### config.mk
export PLATFORM = asap7
export DESIGN_NAME = shift_detect_n_flat
export DESIGN_NICKNAME = d
export VERILOG_FILES = /design/src/rtl/shift_detect_n_if.sv /design/src/rtl/shift_detect_n.sv /design/src/flat_wrapper.sv
export SDC_FILE = /design/constraint.sdc
export NUM_CORES = 1
export LEC_CHECK = 0
export BUFFER_PORTS_ARGS = -buffer_cell BUFx2_ASAP7_75t_R
export CORE_MARGIN = 1.2
export CORE_UTILIZATION = 30
export CORNER = WC
export CTS_BUF_LIST = BUFx8_ASAP7_75t_R
export CTS_CLUSTER_SIZE = 30
export DETAILED_ROUTE_END_ITERATION = 16
export PLACE_DENSITY = 0.64
export SETUP_SLACK_MARGIN = 5.0
export SYNTH_ARGS = -nofsm -noshare
export SYNTH_HDL_FRONTEND = slang
export SYNTH_SLANG_ARGS = --single-unit
### constraint.sdc
# times in ps, capacitances in fF
create_clock -name clk -period 300 [get_ports clk]
set_clock_uncertainty 5 [all_clocks]
set_input_delay 15 -clock clk [delete_from_list [all_inputs] [get_ports clk]]
set_output_delay 15 -clock clk [all_outputs]
set_load 0.5 [all_outputs]
### src/rtl/shift_detect_n_if.sv
// Signal bundle between the shift/detect core and its user.
// The user drives the shift and load controls; the core returns register state and match status.
interface shift_detect_n_if #(
   parameter int unsigned WIDTH = 4,
   parameter int unsigned CNT_W = 4
);
   logic             a;
   logic             en;
   logic             dir;
   logic             load;
   logic [WIDTH-1:0] din;
   logic [WIDTH-1:0] r;
   logic             match;
   logic             zero;
   logic [CNT_W-1:0] mcount;

   modport master (output a, en, dir, load, din, input r, match, zero, mcount);
   modport slave  (input a, en, dir, load, din, output r, match, zero, mcount);
endinterface

### src/rtl/shift_detect_n.sv
// Bidirectional shift register with parallel load, pattern-match pulse and saturating match counter.
// Matching is armed only once WIDTH valid bits are present (fill counter / FILL-ARMED FSM).
module shift_detect_n #(
   parameter int unsigned      WIDTH   = 4,
   parameter logic [WIDTH-1:0] PATTERN = 4'b1011,
   parameter int unsigned      CNT_W   = 4,
   parameter bit               OVERLAP = 1'b1
) (
   input logic             clk,
   input logic             resetn,
   shift_detect_n_if.slave bus
);
   localparam int unsigned      FW      = $clog2(WIDTH + 1);
   localparam logic [FW-1:0]    FULL    = FW'(WIDTH);
   localparam logic [CNT_W-1:0] CNT_MAX = '1;

   typedef enum logic {FILL, ARMED} state_e;

   state_e           state_q,  state_d;
   logic [FW-1:0]    fill_q,   fill_d;
   logic [WIDTH-1:0] r_q,      r_d;
   logic             match_q,  match_d;
   logic [CNT_W-1:0] mcount_q, mcount_d;

   logic [WIDTH-1:0] shifted;
   logic [FW-1:0]    fill_inc;
   logic             hit;

   assign shifted  = bus.dir ? {bus.a, r_q[WIDTH-1:1]} : {r_q[WIDTH-2:0], bus.a};
   assign fill_inc = (fill_q == FULL) ? FULL : fill_q + FW'(1);
   // A shift matches only when it leaves a full window of valid bits equal to PATTERN.
   assign hit      = (fill_inc == FULL) && (shifted == PATTERN);

   // NOTE: non-blocking assignments so every register samples pre-edge values; all state is reset.
   always_ff @(posedge clk or negedge resetn) begin
      if (!resetn) begin
         state_q  <= FILL;
         fill_q   <= '0;
         r_q      <= '0;
         match_q  <= 1'b0;
         mcount_q <= '0;
      end else begin
         state_q  <= state_d;
         fill_q   <= fill_d;
         r_q      <= r_d;
         match_q  <= match_d;
         mcount_q <= mcount_d;
      end
   end

   // NOTE: every output of this block gets a default first, so no path can infer a latch.
   always_comb begin
      state_d  = state_q;
      fill_d   = fill_q;
      r_d      = r_q;
      match_d  = 1'b0;
      mcount_d = mcount_q;

      if (bus.load) begin
         r_d     = bus.din;
         fill_d  = FULL;
         state_d = ARMED;
      end else if (bus.en) begin
         r_d    = shifted;
         fill_d = fill_inc;
         unique case (state_q)
            FILL:    if (fill_inc == FULL) state_d = ARMED;
            ARMED:   state_d = ARMED;
            default: state_d = FILL;
         endcase
         if (hit) begin
            match_d = 1'b1;
            if (mcount_q != CNT_MAX) mcount_d = mcount_q + CNT_W'(1);
            if (!OVERLAP) begin
               fill_d  = '0;
               state_d = FILL;
            end
         end
      end
   end

   assign bus.r      = r_q;
   assign bus.match  = match_q;
   assign bus.mcount = mcount_q;
   assign bus.zero   = (r_q == '0);
endmodule

### src/flat_wrapper.sv
// flat-port wrapper written by rule: the top's interface ports become plain ports
module shift_detect_n_flat 
#(
   parameter int unsigned      WIDTH   = 4,
   parameter logic [WIDTH-1:0] PATTERN = 4'b1011,
   parameter int unsigned      CNT_W   = 4,
   parameter bit               OVERLAP = 1'b1
)
  (clk, resetn, bus_a, bus_en, bus_dir, bus_load, bus_din, bus_r, bus_match, bus_zero, bus_mcount);
  shift_detect_n_if #(.WIDTH(WIDTH), .CNT_W(CNT_W)) bus_i ();
  input logic clk;
  input logic resetn;
  input wire logic [$bits(bus_i.a)-1:0] bus_a;
  input wire logic [$bits(bus_i.en)-1:0] bus_en;
  input wire logic [$bits(bus_i.dir)-1:0] bus_dir;
  input wire logic [$bits(bus_i.load)-1:0] bus_load;
  input wire logic [$bits(bus_i.din)-1:0] bus_din;
  output wire logic [$bits(bus_i.r)-1:0] bus_r;
  output wire logic [$bits(bus_i.match)-1:0] bus_match;
  output wire logic [$bits(bus_i.zero)-1:0] bus_zero;
  output wire logic [$bits(bus_i.mcount)-1:0] bus_mcount;
  assign bus_i.a = bus_a;
  assign bus_i.en = bus_en;
  assign bus_i.dir = bus_dir;
  assign bus_i.load = bus_load;
  assign bus_i.din = bus_din;
  assign bus_r = bus_i.r;
  assign bus_match = bus_i.match;
  assign bus_zero = bus_i.zero;
  assign bus_mcount = bus_i.mcount;
  shift_detect_n #(.WIDTH(WIDTH), .PATTERN(PATTERN), .CNT_W(CNT_W), .OVERLAP(OVERLAP)) u_core (.clk(clk), .resetn(resetn), .bus(bus_i));
endmodule
==> results of run 1 <==
[what timing repair did]
action | CTS | global route
hold buffers | 6 | 0
pin swaps | 3 | 5
setup endpoints to repair | 7 | 10
hold endpoints to repair | 16 | 0
gates resized for setup | 1 | 5
setup buffers | 4 | 2
[flip-flops by register name (all words and copies together) (netlist names)]
name / cells
u_core.bus.mcount: 4
u_core.bus.r: 4
u_core.fill_q: 3
u_core.bus.match: 1
[power by group through the flow]
stage | combinational [W] | sequential (W) | clock (W)
5_1_grt | 0.0000438 | 0.0000388 | 0.0000502
6_report | 0.0000408 | 0.0000384 | 0.0000481
3_3_place_gp | 0.0000383 | 0.0000389 | 0
4_1_cts | 0.0000403 | 0.0000384 | 0.0000484
3_5_place_dp | 0.0000386 | 0.0000390 | 0
2_1_floorplan | 0.0000248 | 0.0000401 | 0
[path summary, 6_finish.rpt]
path                                 startpoint                    to  slack, ps  depth (start not counted)
max reg2reg                     u_core.bus.r[2]  u_core.bus.mcount[0]        -21                          5
min reg2reg                u_core.bus.mcount[3]  u_core.bus.mcount[3]         92                          1
max                             u_core.bus.r[2]  u_core.bus.mcount[0]        -21                          5
min                                      resetn       u_core.bus.r[0]          2                          3
min in group clk                         bus_en      u_core.fill_q[0]          7                          3
max in group asynchronous                resetn  u_core.bus.mcount[2]        265                          3
[critical path: stages, from the launching register on]
cell and delay, ps:
DFFASRHQNx1 96, INVx3 18, AO21x1 35, OA211x2 71
NAND2x2 29, OA21x2 35
[routing by layer]
| metal | GRT usage | up-vias | wire [microns] |
|---|---|---|---|
| M2 | 0.0860 | 499 | 83 |
| M7 | 0 | - | 0 |
| M1 | - | 376 | - |
| M3 | 0.0812 | 43 | 98 |
| M4 | 0.0268 | 14 | 24 |
| M5 | 0.0168 | 0 | 9 |
| M6 | 0 | 0 | 0 |
[cells in the final DEF (no fill, tap or decap)]
cell	count
NAND2x2	1
AO221x2	1
OR3x1	5
AND3x1	7
OR2x2	1
AND3x2	1
OA21x2	8
OAI21x1	1
AND4x1	1
INVx1	14
AOI21x1	2
TIEHIx1	12
AO21x1	3
BUFx3	6
OA211x2	6
NOR2x1	5
XNOR2x2	1
INVx3	1
DFFASRHQNx1	12
BUFx8	4
NOR2x2	1
AND2x2	2
NAND2x1	4
AND4x2	1
INVx2	1
BUFx2	39
[logic make-up after synthesis]
family          Yosys count
other cells               1
simple gates             29
xor+xnor                  1
buf+inv                  19
flops                    12
compound gates           21
[stage by stage]
step / cells / util / power [W] / TNS [ps] / instance area [sq um]
finish: 182 / 0.483 / 0.000127 / -54.7 / 16.3
global placement: 166 / 0.433 / 0.0000773 / -33.9 / 14.6
detailed placement: 166 / 0.433 / 0.0000775 / -53.6 / 14.6
global route: 182 / 0.483 / 0.000133 / -111 / 16.3
floorplan: 94 / - / 0.0000649 / -116 / 11.3
CTS: 180 / 0.477 / 0.000127 / -58.4 / 16.1
[cell type report]
cell class	instances	area, sq um
multi-input combinational	51	5.16
tie	12	0.525
fill	185	17.4
sequential	12	4.55
clock buffer	4	0.700
timing repair buffer	45	3.37
inverter	16	0.744
tap	42	1.22
==> metrics.txt, run 1 <==
most common cell in the synthesized netlist INVx1; pre-CTS setup slack -21.6 ps; PwrDens 7820 nW/um^2; Max-slew headroom 0.737; Logic pwr share 0.320; Final Max Slew Viols 0; Area Overhead vs Synth 50.0%; clock buffer count from CTS 3; synthesized-area fraction occupied by xor and xnor cells 0.0148; Primary FF master, synth DFFASRHQNx1; Reg clk slew, reported paths roughly 18 ps; Ports 20; P_int 0.0000932 W; CTS Buffer Depth 2; crit path DAT 346 ps; register area share after synthesis 0.419; gp weighted congestion 0.492; row count 21; Synth top cells by count 14 x INVx1, 12 x DFFASRHQNx1, 8 x AND3x1, 8 x OA21x2, 6 x OA211x2; WL final 216 microns; Clock Tree Root BUFx8; Mapped Area 10.8 sq um; HPWL Detailed 174 microns; final worst slack -20.8 ps; Sw Pwr 0.0000339 W; DRT Pass-1 Iters 2; Final period util 1.07; Setup CP Type reg2reg; CTS Sinks 12; Setup crit start kind register; worst hold margin about 1.9 ps; status finished with violations; main combinational cell family by area after synthesis simple AND/OR/NAND/NOR gates; DRC Markers 0; die span in x between 8 and 9 microns; routed vias 932; setup violators final 5; Final min period around 320 ps; share of cells above drive strength 1 0.529; area share of fa/ha/maj cells after synthesis 0; GRT Residual Overflow 0; CP max FO 6; Fin. Hold Viols 0; Port Buffer Count 19; Hold Path Class in2async; cell taking the most area after synthesis DFFASRHQNx1; Leak Pwr 181 nW; DIE AREA 70.8 sq um; core box area 33.7 sq um; ANT cells 0; violated checks negative setup slack; TritonCTS clock tree done; wire per inst 1.19 microns; gr usage total 0.0427; clock share of power 0.378; Reg power frac 0.302; synthesized flop and latch total 12; Synth Warn # 1; vias per cell 5.12; Worst Tran Pin Value 84.2 ps; Fmax a little over 3 GHz; post-synthesis simple-gate area fraction 0.249; syn avg cell area roughly 0.13 sq um; H-tree Lvls 1; WP data required 325 ps; maxcap violations 0; die height around 8.4 microns; first-pass GRT wire length about 380 microns; Peak VDD IR 0.00219 V; synth top area cells DFFASRHQNx1 42%, OA21x2 7.5%, AND3x1 6.5%; DR iter-0 viols 23; worst skew pair latency roughly 60 ps; Yosys cell types 24; switching portion of total power 0.266; RSZ-0062 raised after global routing yes; Async S/R FF share, synth 1.00; largest net degree at the start of global routing 13; compound-cell area share of the yosys netlist 0.211; Cells after Synth 83; remaining antenna violation count 0; vias in the first global route 926; initial core utilization 0.322; nets 151; top cell type's share of synthesized area 0.419; Crit. End Element register
(Power assumes the default switching activity.)
==> inputs of run 2 (changes only) <==
CELL_PAD_IN_SITES_DETAIL_PLACEMENT = 0   (was not set)
CELL_PAD_IN_SITES_GLOBAL_PLACEMENT = 1   (was not set)
PLACE_DENSITY = 0.75   (was 0.64)
==> run 2 against run 1 <==
The run ends with negative hold slack, negative setup slack unresolved. Final cell count down 1.1%. Combinational power grew 2%. First-iteration DRC count fell by 30%. Core utilization fell by 0.82 points. Critical path depth stayed put. Global-route usage about the same. Sequential power about the same. Routed wire length increased by 2.8%. Sequential share of layout area grew 0.48 points. Die area did not move. Register-to-register slack lost 4 ps. Power fell by 6.4%. Largest cell class unchanged. Highest routed layer unchanged.
==> metrics.txt, run 2 (same netlist as run 1, synthesis figures left out) <==
Setup CP Type reg2reg; HPWL Detailed roughly 180 microns; commonest non-fill, non-tap cells in the layout 39 x BUFx2, 14 x INVx1, 12 x DFFASRHQNx1, 12 x TIEHIx1; P_int 0.0000853 W; first-pass GRT wire length about 380 microns; R2R Setup Slk -25 ps; post-layout util 0.475; Worst Tran Pin Value roughly 86 ps; maxcap violations 0; GRT Residual Overflow 0; gr usage total 0.0423; CTS Sinks 12; share of cells above drive strength 1 0.514; Clock Tree Root BUFx8; initial core utilization 0.322; WP data required 325 ps; PwrDens 7450 nW/um^2; clock share of power 0.328; Final Max Slew Viols 0; Fin. Hold Viols 2; worst skew pair latency 60 ps; largest net degree at the start of global routing 13; CTS Buffer Depth 2; remaining antenna violation count 0; core box area between 30 and 40 sq um; switching portion of total power 0.283; most common cell after layout, fill and taps aside BUFx2; DRT Pass-1 Iters 4; final worst slack -25.1 ps; Logic pwr share 0.349; vias in the first global route 954; row count 21; Ports 20; ANT cells 0; TritonCTS clock tree done; H-tree Lvls 1; Max-slew headroom 0.732; Fin Setup TNS -60.0 ps; DIE AREA ~71 sq um; violated checks negative hold slack, negative setup slack; Reg power frac 0.323; Final min period 325 ps; Peak VDD IR 0.00226 V; routed vias between 900 and 1000; die span in x 8.41 microns; CP max FO 6; Reg clk slew, reported paths 18 ps; setup violators final 4; total design power 0.000119 W; nets 150; Hold Path Class in2async; wire per inst 1.23 microns; DR iter-0 viols 16; gp weighted congestion 0.489; Crit. End Element register; clock buffer count from CTS 3; pre-CTS setup slack -21.9 ps; status finished with violations; Leak Pwr 174 nW; Area Overhead vs Synth 47.4%; Fmax roughly 3.1 GHz; WL final 222 microns; RSZ-0062 raised after global routing yes; DRC Markers 0; crit path DAT 350 ps; vias per cell around 5.0; die height 8.41 microns; Setup crit start kind register; Sw Pwr 0.0000337 W; Final period util 1.08; worst hold margin -0.452 ps; Port Buffer Count 19
[run 2: cell types whose count changed in the layout (fill, tap and decap cells not counted)]
| cell | before | now |
|---|---|---|
| BUFx3 | 6 | 5 |
| AND3x1 | 7 | 8 |
| BUFx8 | 4 | 3 |
| AND3x2 | 1 | 0 |
[run 2: worst paths after layout]
path | startpoint | endpoint | cells past startpoint
hold reg to reg | u_core.bus.mcount[3] | u_core.bus.mcount[3] | 1
min in group clk | bus_en | u_core.fill_q[0] | 3
max in group asynchronous | resetn | u_core.bus.mcount[3] | 3
hold / removal | resetn | u_core.bus.r[3] | 3
setup reg to reg | u_core.bus.r[0] | u_core.bus.mcount[0] | 5
setup / recovery | u_core.bus.r[0] | u_core.bus.mcount[0] | 5
[run 2: critical path, stage by stage, from the launching register on]
cell and delay, ps:
DFFASRHQNx1 92, NOR2x1 21, AO21x1 37, OA211x2 71, NAND2x2 33, OA21x2 36
[run 2: power by group through the flow]
| stage | Clock (W) | Combinational (W) | Sequential (W) |
|---|---|---|---|
| global route | 0.0000412 | 0.0000444 | 0.0000389 |
| floorplan | 0 | 0.0000248 | 0.0000401 |
| global placement | 0 | 0.0000395 | 0.0000390 |
| CTS | 0.0000394 | 0.0000414 | 0.0000385 |
| finish | 0.0000391 | 0.0000416 | 0.0000384 |
| detailed placement | 0 | 0.0000398 | 0.0000390 |
[run 2: timing repair]
action	in CTS	in global routing
hold buffers	6	0
resized for setup	1	4
setup buffers	2	3
pin swaps	2	4
endpoints found under the setup margin	5	9
endpoints found under the hold margin	16	0
[run 2: through the flow]
stage / area [sq um] / std cells
after global routing: 16.0 / 180
after global placement: 14.7 / 167
final: 16.0 / 180
after detailed placement: 14.7 / 167
after CTS: 15.8 / 178
after floorplan: 11.3 / 94
[run 2: layout make-up]
type | instances | area, sq um
Fill cell | 178 | 17.7
Multi-Input combinational cell | 51 | 5.15
Sequential cell | 12 | 4.55
Timing Repair Buffer | 44 | 3.28
Tap cell | 42 | 1.22
Inverter | 16 | 0.744
Clock buffer | 3 | 0.525
Tie cell | 12 | 0.525
[run 2: per-layer routing]
layer	vias to the layer above	track usage	wire, microns
M7	-	0	0
M6	0	0	0
M5	0	0.0305	17
M4	18	0.0101	9
M3	33	0.0854	111
M2	483	0.0821	83
M1	373	-	-
==> inputs of run 3 (changes only) <==
BUFFER_PORTS_ARGS = -buffer_cell BUFx4_ASAP7_75t_R   (was -buffer_cell BUFx2_ASAP7_75t_R)
PLACE_DENSITY = 0.73   (was 0.75)
SLEW_MARGIN = 0   (was not set)
clock period = 340 ps   (was 300 ps; I/O delays follow)
==> run 3 against run 2 <==
The run now ends clean. Sequential share of layout area rose by 0.39 points. Clock power rose by 10%. Worst hold slack improved by 9.7 ps. Final cell count fell by 6.1%. Global-route usage fell by 0.24 points. Critical endpoint unchanged. Highest routed layer unchanged.
==> metrics.txt, run 3 (same netlist as run 1, synthesis figures left out) <==
initial core utilization 0.322; nets roughly 140; clock buffer count from CTS 3; gr usage total 0.0399; gp weighted congestion between 0.4 and 0.5; CP max FO 6; hold_buf cts 5; Hold Path Class in2reg; post-cts sizing count 0; HPWL Detailed 166 microns; Port Buffer Count 19; ANT cells 0; Fin Setup TNS 0 ps; die height 8.41 microns; pre-CTS setup slack 14.7 ps; fin area around 16 sq um; post-CTS setup buffers 0; GRT Residual Overflow 0; core box area 33.7 sq um; Filler Cells Inserted 176; Fmax between 3 and 4 GHz; Ports 20; P_int approximately 0.000084 W; CP peak stage delay 98 ps; final worst slack 15.8 ps; crit path max-delay cell type DFFASRHQNx1; remaining antenna violation count 0; register area between 4 and 5 sq um; DR iter-0 viols 17; cell family with most CP delay compound AO/OA/AOI/OAI gates; commonest non-fill, non-tap cells in the layout 19 x BUFx4, 14 x INVx1, 13 x BUFx2; share of cells above drive strength 1 0.472; Peak VDD IR 0.00216 V; crit path cell chain INVx1 > AND3x1 > OA211x2 > AO21x1 > OA21x2; Hold Crit Depth 3; CTS Sinks 12; Final Max Slew Viols 0; M4 WL post-DR between 20 and 25 microns; Logic pwr share 0.326; Final min period 324 ps; WP buf/inv 1; wire per inst between 1 and 1.5 microns; Worst Tran Pin Value 85.2 ps; post-layout instance count excluding filler cells 169; WL final 212 microns; Cell Count Post-Placement 160; setup violators final 0; Reg power frac 0.297; worst skew pair latency 61 ps; Fin. Hold Viols 0; PwrDens 7230 nW/um^2; Clock Tree Root BUFx8; most common cell after layout, fill and taps aside BUFx4; routed vias 867; row count 21; die span in x 8.41 microns; top layer reached by signal wires M5; multi-input logic area 5.15 sq um; maxcap violations 0; H-tree Lvls 1; Crit. End Element register; Sw Pwr 0.0000298 W; vias per cell 5.13; WP data required 367 ps; R2R depth 5; DP Area 14.7 sq um; DIE AREA 70.8 sq um; Crit path depth 5; largest net degree at the start of global routing 13; switching portion of total power 0.261; CTS Buffer Depth 2; Area Overhead vs Synth 45.4%; RSZ-0062 raised after global routing no; Final period util 0.953; vias in the first global route 839; routed length on M3 97 microns; clock share of power 0.377; status completed; first-pass GRT wire length between 300 and 400 microns; DRT Pass-1 Iters 2; Reg clk slew, reported paths ~18 ps; Setup CP Type reg2reg; TritonCTS clock tree done; crit path DAT 351 ps; Leak Pwr approximately 170 nW; WL M2 79 microns; DRC Markers 0; Setup crit start kind register; Max-slew headroom 0.734
## run 3: cell types whose count changed in the layout (fill, tap and decap cells not counted), sizes merged
cell	before	now
BUF	47	36
## run 3: power groups by stage
| stage | registers [W] | clock network [W] | logic [W] |
|---|---|---|---|
| 2_1_floorplan | 0.0000354 | 0 | 0.0000218 |
| 3_3_place_gp | 0.0000344 | 0 | 0.0000368 |
| 3_5_place_dp | 0.0000345 | 0 | 0.0000367 |
| 4_1_cts | 0.0000340 | 0.0000435 | 0.0000376 |
| 5_1_grt | 0.0000342 | 0.0000451 | 0.0000397 |
| 6_report | 0.0000339 | 0.0000430 | 0.0000372 |
## run 3: per-stage QoR
step,power (W),hold slack (ps),utilization
after floorplan,0.0000572,-16.2,-
after global placement,0.0000712,21.4,0.437
after detailed placement,0.0000712,21.8,0.437
after CTS,0.000115,9.09,0.468
after global routing,0.000119,10.3,0.468
final,0.000114,9.23,0.468
## run 3: worst paths after layout
check | from | endpoint | slack, ps
worst min-delay path | bus_load | u_core.fill_q[2] | 9
worst max-delay path | u_core.fill_q[1] | u_core.bus.mcount[0] | 16
worst max register to register | u_core.fill_q[1] | u_core.bus.mcount[0] | 16
worst min register to register | u_core.bus.mcount[3] | u_core.bus.mcount[3] | 96
min in group asynchronous | resetn | u_core.bus.r[1] | 10
max in group asynchronous | resetn | u_core.bus.mcount[3] | 295
## run 3: layout make-up
| cell class | instances | area share |
|---|---|---|
| tie | 12 | 0.0333 |
| multi-input combinational | 51 | 0.326 |
| sequential | 12 | 0.288 |
| inverter | 16 | 0.0471 |
| timing repair buffer | 32 | 0.183 |
| clock buffer | 4 | 0.0444 |
| tap | 42 | 0.0776 |
## run 3: layer usage
layer | up-vias | global-route usage
M6 | 0 | 0
M5 | 0 | 0.0193
M4 | 16 | 0.0167
M1 | 350 | -
M3 | 54 | 0.0771
M2 | 447 | 0.0835
M7 | - | 0
## run 3: worst min-delay path, delay by kind of cell
| family | cells | cell delay, ps |
|---|---|---|
| buffers and inverters | 2 | 63 |
| AND/OR/NAND/NOR | 1 | 16 |
